## config.mk

```make
export PLATFORM = asap7
export DESIGN_NAME = seq1001_tx
export DESIGN_NICKNAME = d
export VERILOG_FILES = /design/src/rtl/seq1001_tx.sv
export SDC_FILE = /design/constraint.sdc
export NUM_CORES = 1
export LEC_CHECK = 0
export BUFFER_PORTS_ARGS = -buffer_cell BUFx2_ASAP7_75t_R
export CAP_MARGIN = 20
export CORE_MARGIN = 0.5
export CORE_UTILIZATION = 39
export CORNER = TC
export CTS_CLUSTER_SIZE = 16
export DETAILED_ROUTE_END_ITERATION = 10
export HOLD_SLACK_MARGIN = 6.0
export PLACE_DENSITY = 0.57
export SYNTH_ARGS = -nofsm -noshare
export SYNTH_HDL_FRONTEND = slang
export SYNTH_SLANG_ARGS = --single-unit
```

## constraint.sdc

```tcl
# times in ps, capacitances in fF
create_clock -name clk -period 434 [get_ports clk]
set_input_delay 21.7 -clock clk [delete_from_list [all_inputs] [get_ports clk]]
set_output_delay 21.7 -clock clk [all_outputs]
set_load 5 [all_outputs]
```

## src/rtl/seq1001_tx.sv

```systemverilog
// Serial frame transmitter: sends preamble 1-0-0-1, then the payload MSB-first,
// then GAP idle zeros, one bit per clock on dout.
module seq1001_tx #(
    parameter int unsigned DATA_W = 8,
    parameter int unsigned GAP    = 1,
    parameter int unsigned CNT_W  = 8
) (
    input  logic              clk,
    input  logic              reset,
    input  logic              in_valid,
    input  logic [DATA_W-1:0] in_data,
    output logic              in_ready,
    output logic              dout,
    output logic              tx_active,
    output logic              done,
    output logic [CNT_W-1:0]  frame_cnt
);

    // One bit counter is shared by the preamble, payload and gap phases.
    localparam int unsigned MaxCnt = (DATA_W > GAP) ? ((DATA_W > 4) ? DATA_W : 4)
                                                    : ((GAP > 4) ? GAP : 4);
    localparam int unsigned CW = $clog2(MaxCnt + 1);

    localparam logic [CW-1:0] PreLast  = CW'(4);
    localparam logic [CW-1:0] DataLast = CW'(DATA_W);
    localparam logic [CW-1:0] GapLast  = CW'(GAP);
    localparam logic [CW-1:0] CntOne   = CW'(1);

    localparam logic [1:0] StIdle = 2'd0;
    localparam logic [1:0] StPre  = 2'd1;
    localparam logic [1:0] StData = 2'd2;
    localparam logic [1:0] StGap  = 2'd3;

    logic [1:0]        state_q, state_d;
    logic [CW-1:0]     cnt_q, cnt_d;
    logic [DATA_W-1:0] shreg_q, shreg_d;
    logic              dout_q, dout_d;
    logic              tx_active_q, tx_active_d;
    logic              done_q, done_d;
    logic [CNT_W-1:0]  frame_cnt_q, frame_cnt_d;

    assign in_ready  = (state_q == StIdle);
    assign dout      = dout_q;
    assign tx_active = tx_active_q;
    assign done      = done_q;
    assign frame_cnt = frame_cnt_q;

    // Outputs are registered, so each branch computes the bit for the next cycle.
    always_comb begin
        state_d     = state_q;
        cnt_d       = cnt_q;
        shreg_d     = shreg_q;
        dout_d      = 1'b0;
        tx_active_d = 1'b0;
        done_d      = 1'b0;
        frame_cnt_d = frame_cnt_q;
        case (state_q)
            StIdle: begin
                if (in_valid) begin
                    state_d     = StPre;
                    cnt_d       = CntOne;
                    shreg_d     = in_data;
                    dout_d      = 1'b1;
                    tx_active_d = 1'b1;
                end
            end
            StPre: begin
                tx_active_d = 1'b1;
                if (cnt_q == PreLast) begin
                    state_d = StData;
                    cnt_d   = CntOne;
                    dout_d  = shreg_q[DATA_W-1];
                    shreg_d = shreg_q << 1;
                end else begin
                    dout_d = (cnt_q == CW'(3));
                    cnt_d  = cnt_q + CntOne;
                end
            end
            StData: begin
                if (cnt_q == DataLast) begin
                    done_d      = 1'b1;
                    frame_cnt_d = frame_cnt_q + CNT_W'(1);
                    if (GAP > 0) begin
                        state_d = StGap;
                        cnt_d   = CntOne;
                    end else begin
                        state_d = StIdle;
                        cnt_d   = '0;
                    end
                end else begin
                    tx_active_d = 1'b1;
                    dout_d      = shreg_q[DATA_W-1];
                    shreg_d     = shreg_q << 1;
                    cnt_d       = cnt_q + CntOne;
                end
            end
            StGap: begin
                if (cnt_q == GapLast) begin
                    state_d = StIdle;
                    cnt_d   = '0;
                end else begin
                    cnt_d = cnt_q + CntOne;
                end
            end
            default: begin
                state_d = StIdle;
                cnt_d   = '0;
            end
        endcase
    end

    always_ff @(posedge clk or posedge reset) begin
        if (reset) begin
            state_q     <= StIdle;
            cnt_q       <= '0;
            shreg_q     <= '0;
            dout_q      <= 1'b0;
            tx_active_q <= 1'b0;
            done_q      <= 1'b0;
            frame_cnt_q <= '0;
        end else begin
            state_q     <= state_d;
            cnt_q       <= cnt_d;
            shreg_q     <= shreg_d;
            dout_q      <= dout_d;
            tx_active_q <= tx_active_d;
            done_q      <= done_d;
            frame_cnt_q <= frame_cnt_d;
        end
    end

endmodule
```

==> reports/results.ini, run 1 <==
[outcome]
outcome = finished, final reports clean

[yosys]
yosysMostFrequentCell = DFFASRHQNx1
ys_top_cells_by_area = DFFASRHQNx1 47%, OA21x2 8.1%, NAND2x1 7.8%
synthCells = 142
synth_ff_type = DFFASRHQNx1
async_flop_share_pct = 100.0
yosysTopAreaCellShare_pct = 46.80
synth.distinct_cells = 30
yosysSeqAreaShare_pct = 46.80
synth-seq-cells = 25
synth_area_um2 = 20.25
yosysWarnings = 1
syn_area_per_cell_um2 = 0.1426
synth_largest_area_cell = DFFASRHQNx1
synth_commonest_cells = 25 x DFFASRHQNx1, 22 x INVx1, 18 x NAND2x1, 16 x OA21x2, 8 x OR3x1

[worst_setup_path]
r2r-end = shreg_q[0]$_DFFE_PP0P_
cp-end-kind = flop
worstSetupPathType = reg2reg
start_kind = flop
cp_max_fo = 16
crit_end = shreg_q[0]$_DFFE_PP0P_
worst_path_max_delay_cell = DFFASRHQNx1
max_stage_delay_ps = 102
cp.required_ps = 483
arrival_ps = 352
path_cells = INVx4 -> OR5x1 -> OAI21x1 -> NOR3x1 -> AO21x1
startpoint = state_q[0]$_DFFE_PP0P_
r2r_cells = 5
r2r-start = state_q[0]$_DFFE_PP0P_
r2r_slack_ps = 131

[timing]
hold_violations = 0
slew_headroom_pct = 33.51
skew_ps = 4.340
post-route-min-period_ps = 302.9
maxSlewViolCount = 0
rsz0062_at_grt = false
final-setup-viol-count = 0
tns_ps = 0
max_freq_mhz = 3301
worst_pin_slew_ps = 212.8
period_share_pct = 69.80

[final_layout]
multiInputGateArea_um2 = 9.156
fin_nets = 208
final_cells = 248
drive_above_1_share_pct = 34.18
fill_cells = 267
syn2layout_area_growth_pct = 22.96
ff_latch_area_um2 = 9.477
diodes = 0

[power]
pwr_density_cell_nw_per_um2 = 12510
leakagePower_nw = 16.63
peakVddDrop_mv = 2.814

[place]
port_buffers = 22
dp.cells = 235
gp_congestion = 0.5393
hpwl_um = 241.8

[die]
die_area_um2 = 67.34
io_pins = 23
die_w_um = 8.206
core-area_um2 = 50.04
die_h_um = 8.206
row_count = 26
start_util_pct = 40.47

[global_route]
track_usage_pct = 6.650
grt_pass1_wl_um = 570
overflow = 0
grt_pass1_vias = 1283
grt_max_degree = 26

[clocking]
cts_tree = built
cts-buffers-inserted = 3
clkSinkCount = 25
cts_resized = 0
insertion_delay_ps = 50
clkTransAtPathRegs_ps = 42
cts_htree_levels = 1
clock_path_buffers = 2
ctsRootBufferMaster = BUFx2

[drt]
drcViolationCount = 0
num_vias = 1393
drt-wirelength-per-cell_um = 1.343
firstDrtPassIters = 3
detailedRoute.firstIterationViolations = 50
drtAntennaViolNets = 0
totalWireLength_um = 333
post_drt_via_cell_ratio = 5.617

[worst_hold_path]
hold_class = in2reg

[flow_run]
drv_cap = 0

power breakdown:
part | switching [mW] | internal (mW) | total [mW] | leakage (nW)
clock | 0.0204 | 0.00945 | 0.0299 | 0.273
sequential | 0.0287 | 0.0862 | 0.115 | 4.15
combinational | 0.0844 | 0.0823 | 0.167 | 12.2
total | 0.134 | 0.178 | 0.311 | 16.6
area by class of cell:
class	instances	share of cell area (%)
sequential	25	38.06
multi-input combinational	87	36.77
timing repair buffer	31	9.075
tap	52	6.089
inverter	24	4.450
tie	25	4.391
clock buffer	4	1.171
critical path, delay by kind of cell (launching register included):
family,cells,cell delay [ps]
and+or+nand+nor,2,100
buffers and inverters,1,18
DFF,1,102
AOI/OAI and AO/OA,2,76
layer usage:
layer,global-route usage (%),vias to the layer above,share of wire (%),wire length [µm]
M2,15.00,759,38,126
M4,1.603,18,8.4,28
M3,13.36,73,51,170
M7,0,-,0,0
M1,-,543,-,-
M6,0,0,0,0
M5,2.516,0,2.4,8
registers in the layout, summed over array words and instances (netlist names):
register and cells:
cnt_q 4, done 1, dout 1, frame_cnt 8
shreg_q 8, state_q 2, tx_active 1
worst min path at each step:
stage	slack [ps]	endpoint	cells past startpoint	start
global route	15	shreg_q[0]$_DFFE_PP0P_	5	in_data[0]
global placement	61	shreg_q[0]$_DFFE_PP0P_	4	in_data[0]
finish	16	shreg_q[0]$_DFFE_PP0P_	5	in_data[0]
CTS	15	shreg_q[0]$_DFFE_PP0P_	5	in_data[0]
floorplan	43	shreg_q[0]$_DFFE_PP0P_	3	in_data[0]
detailed placement	63	shreg_q[0]$_DFFE_PP0P_	4	in_data[0]
per-stage QoR:
stage | utilization [%] | power, mW | cell area, µm² | worst slack [ps] | hold slack (ps)
3_5_place_dp | 47.87 | 0.2808 | 23.95 | 137.9 | 62.52
5_1_grt | 49.77 | 0.3233 | 24.90 | 118.6 | 15.42
4_1_cts | 49.77 | 0.3117 | 24.90 | 134.7 | 14.68
6_report | 49.77 | 0.3114 | 24.90 | 131.1 | 16.31
2_1_floorplan | - | 0.2675 | 21.30 | 153.6 | 42.63
3_3_place_gp | 47.87 | 0.2796 | 23.95 | 142.3 | 61.40
cell families (layout without fill, tap and decap cells):
kind of cell           after synthesis  after routing  synth area share, %
AO/OA/AOI/OAI                       30             30                16.05
XOR/XNOR                             9              9                7.271
buffers and inverters               29             59                7.775
flip-flops                          25             25                46.80
other                                1             25               0.2160
AND/OR/NAND/NOR                     48             48                21.89
timing repair:
item                      4_1_cts  5_1_grt
setup buffers                   0        0
hold endpoints to repair        9        0
hold buffers                    9        0
placed cells by master (no fill, tap or decap), drive strengths merged, types with 4 or more instances in the layout:
master     synthesis  layout
AND2               5       5
XNOR2              8       8
INV               24      24
OA21              16      16
OR3                8       8
BUF                5      35
TIEHI              1      25
NAND2             18      18
DFFASRHQN         25      25
AO21               7       7
NOR2               4       4
No activity file was read; power rests on OpenSTA's default activity.
==> inputs of run 2 (changes only) <==
- clock period: 434 -> 285 ps (I/O delays scaled with it)
==> reports/results.ini, run 2 (synthesis results as in run 1) <==
[outcome]
outcome = finished, final reports clean

[final_layout]
final_area_um2 = 25.89  ; +4.0%
fin_nets = 218  ; +4.8%
layout_commonest_cell = BUFx2
drive_above_1_share_pct = 37.38  ; +3.2 points
multiInputGateArea_um2 = 9.156  ; unchanged
diodes = 0  ; unchanged
syn2layout_area_growth_pct = 27.86
final_cells = 258  ; +4.0%
post-route-util_pct = 51.75  ; +2.0 points
fill_cells = 296  ; +11%
layout.cells.most_common_list = 35 x BUFx2, 25 x DFFASRHQNx1, 25 x TIEHIx1
ff_latch_area_um2 = 9.477  ; unchanged

[drt]
drtAntennaViolNets = 0  ; unchanged
wirelength_m2_um = 134  ; +6.3%
totalWireLength_um = 342  ; +2.7%
drcViolationCount = 0  ; unchanged
post_drt_via_cell_ratio = 5.686  ; +1.2%
dr_wl_m4_um = 24  ; -14%
drt-wirelength-per-cell_um = 1.326  ; -1.3%
firstDrtPassIters = 2  ; -1
num_vias = 1467  ; +5.3%
wl_m3_um = 175  ; +2.9%
detailedRoute.firstIterationViolations = 21  ; -58%

[power]
power_frac_comb_pct = 60.3  ; +6.8 points
power_report.internal_total_mw = 0.2975  ; +67%
clock_power_share_pct = 8.9  ; -0.7 points
peakVddDrop_mv = 4.442  ; +58%
pwr_density_cell_nw_per_um2 = 19460  ; +56%
switchingPower_mw = 0.2063  ; +55%
leakagePower_nw = 18.23  ; +9.6%
sequentialPowerShare_pct = 30.9  ; -6.0 points
netSwitchingFraction_pct = 40.95  ; -1.9 points

[die]
die_w_um = 8.206  ; unchanged
io_pins = 23  ; unchanged
core-area_um2 = 50.04  ; unchanged
row_count = 26  ; unchanged
die_area_um2 = 67.34  ; unchanged
start_util_pct = 40.47  ; unchanged
die_h_um = 8.206  ; unchanged

[place]
port_buffers = 22  ; unchanged
dp.cells = 241  ; +2.6%
hpwl_um = 252  ; +4.2%
dpl_cell_area_um2 = 24.48  ; +2.2%
gp_congestion = 0.5557  ; +3.0%

[clocking]
insertion_delay_ps = 49  ; about the same
clkTransAtPathRegs_ps = 42  ; about the same
clock_path_buffers = 2  ; unchanged
cts_resized = 0  ; unchanged
cts_htree_levels = 1  ; unchanged
ctsRootBufferMaster = BUFx2
clkSinkCount = 25  ; unchanged
cts-buffers-inserted = 3  ; unchanged
cts_tree = built

[flow_run]
drv_cap = 0  ; unchanged

[worst_setup_path]
cp.required_ps = 316  ; -166 ps
worstSetupPathType = reg2reg
r2r-end = frame_cnt[4]$_DFFE_PP0P_
r2r_slack_ps = 13  ; -118 ps
arrival_ps = 304  ; -48 ps
cp_max_fo = 6  ; -10
r2r_cells = 5  ; unchanged
startpoint = cnt_q[1]$_DFFE_PP0P_
cp-end-kind = flop
crit_end = frame_cnt[4]$_DFFE_PP0P_
r2r-start = cnt_q[1]$_DFFE_PP0P_
start_kind = flop

[timing]
period_share_pct = 95.58  ; +26 points
slew_headroom_pct = 32.30  ; -1.2 points
skew_ps = 4.470  ; +0.1299 ps
post-route-min-period_ps = 272.4  ; -30.54 ps
tns_ps = 0  ; unchanged
max_freq_mhz = 3671  ; +11%
rsz0062_at_grt = false
hold_violations = 0  ; unchanged
final-setup-viol-count = 0  ; unchanged
worst_pin_slew_ps = 216.6  ; +3.853 ps
maxSlewViolCount = 0  ; unchanged

[global_route]
grt_use_m2_pct = 15.62  ; +0.62 points
grt_use_m4_pct = 1.603  ; unchanged
overflow = 0  ; unchanged
top_usage_layer = M2
grt_max_degree = 26  ; unchanged
grt_pass1_wl_um = 574  ; +0.70%
use_m3_pct = 13.88  ; +0.52 points
grt_pass1_vias = 1330  ; +3.7%
track_usage_pct = 6.752  ; +0.10 points

[worst_hold_path]
hold_class = in2reg

## run 2: cell types whose count changed in the layout (fill, tap and decap cells not counted)
cell	previous run	this run
BUFx6f	0	2
BUFx3	0	8
## run 2: what timing repair did
item                       in CTS  in global routing
pin swaps                       1                  0
hold endpoints to repair       12                  0
hold buffers                    9                  0
setup endpoints to repair       7                  1
setup buffers                   2                  2
## run 2: worst min-delay path by stage
stage | cells after the start | to | start | slack [ps]
floorplan | 3 | shreg_q[0]$_DFFE_PP0P_ | in_data[0] | 35
global placement | 4 | shreg_q[0]$_DFFE_PP0P_ | in_data[0] | 55
detailed placement | 4 | shreg_q[0]$_DFFE_PP0P_ | in_data[0] | 55
CTS | 5 | shreg_q[0]$_DFFE_PP0P_ | in_data[0] | 10
global route | 5 | shreg_q[0]$_DFFE_PP0P_ | in_data[0] | 9
finish | 5 | shreg_q[0]$_DFFE_PP0P_ | in_data[0] | 10
## run 2: cell type report
class / instances / share of cell area (%)
Multi-Input combinational cell: 87 / 35.36
Tap cell: 52 / 5.856
Timing Repair Buffer: 41 / 12.56
Inverter: 24 / 4.279
Sequential cell: 25 / 36.60
Clock buffer: 4 / 1.126
Tie cell: 25 / 4.223
## run 2: per-layer routing
metal,part of all wire (%),vias up
M4,7.0,16
M7,0,-
M6,0,0
M1,-,563
M3,51,75
M5,2.0,0
M2,39,813
## run 2: stage by stage
step	worst slack [ps]	hold WS, ps	power [mW]
after floorplan	4.584	35.18	0.4073
after global placement	10.85	54.83	0.4401
after detailed placement	3.939	55.40	0.4434
after CTS	8.588	9.536	0.4999
after global routing	3.752	9.185	0.5242
final	12.61	10.27	0.5039
## run 2: power groups by stage
stage          clock network (mW)  logic [mW]  registers [mW]
5_1_grt                    0.0492       0.317           0.158
3_5_place_dp                    0       0.283           0.160
3_3_place_gp                    0       0.280           0.160
4_1_cts                    0.0460       0.297           0.157
6_report                   0.0447       0.304           0.156
2_1_floorplan                   0       0.245           0.163
## run 2: worst max-delay path, cell delays in order, from the launching register on
cell         delay, ps
DFFASRHQNx1         70
NAND2x1             17
OR5x1               70
OR2x2               38
OR4x1               43
XNOR2x1             14
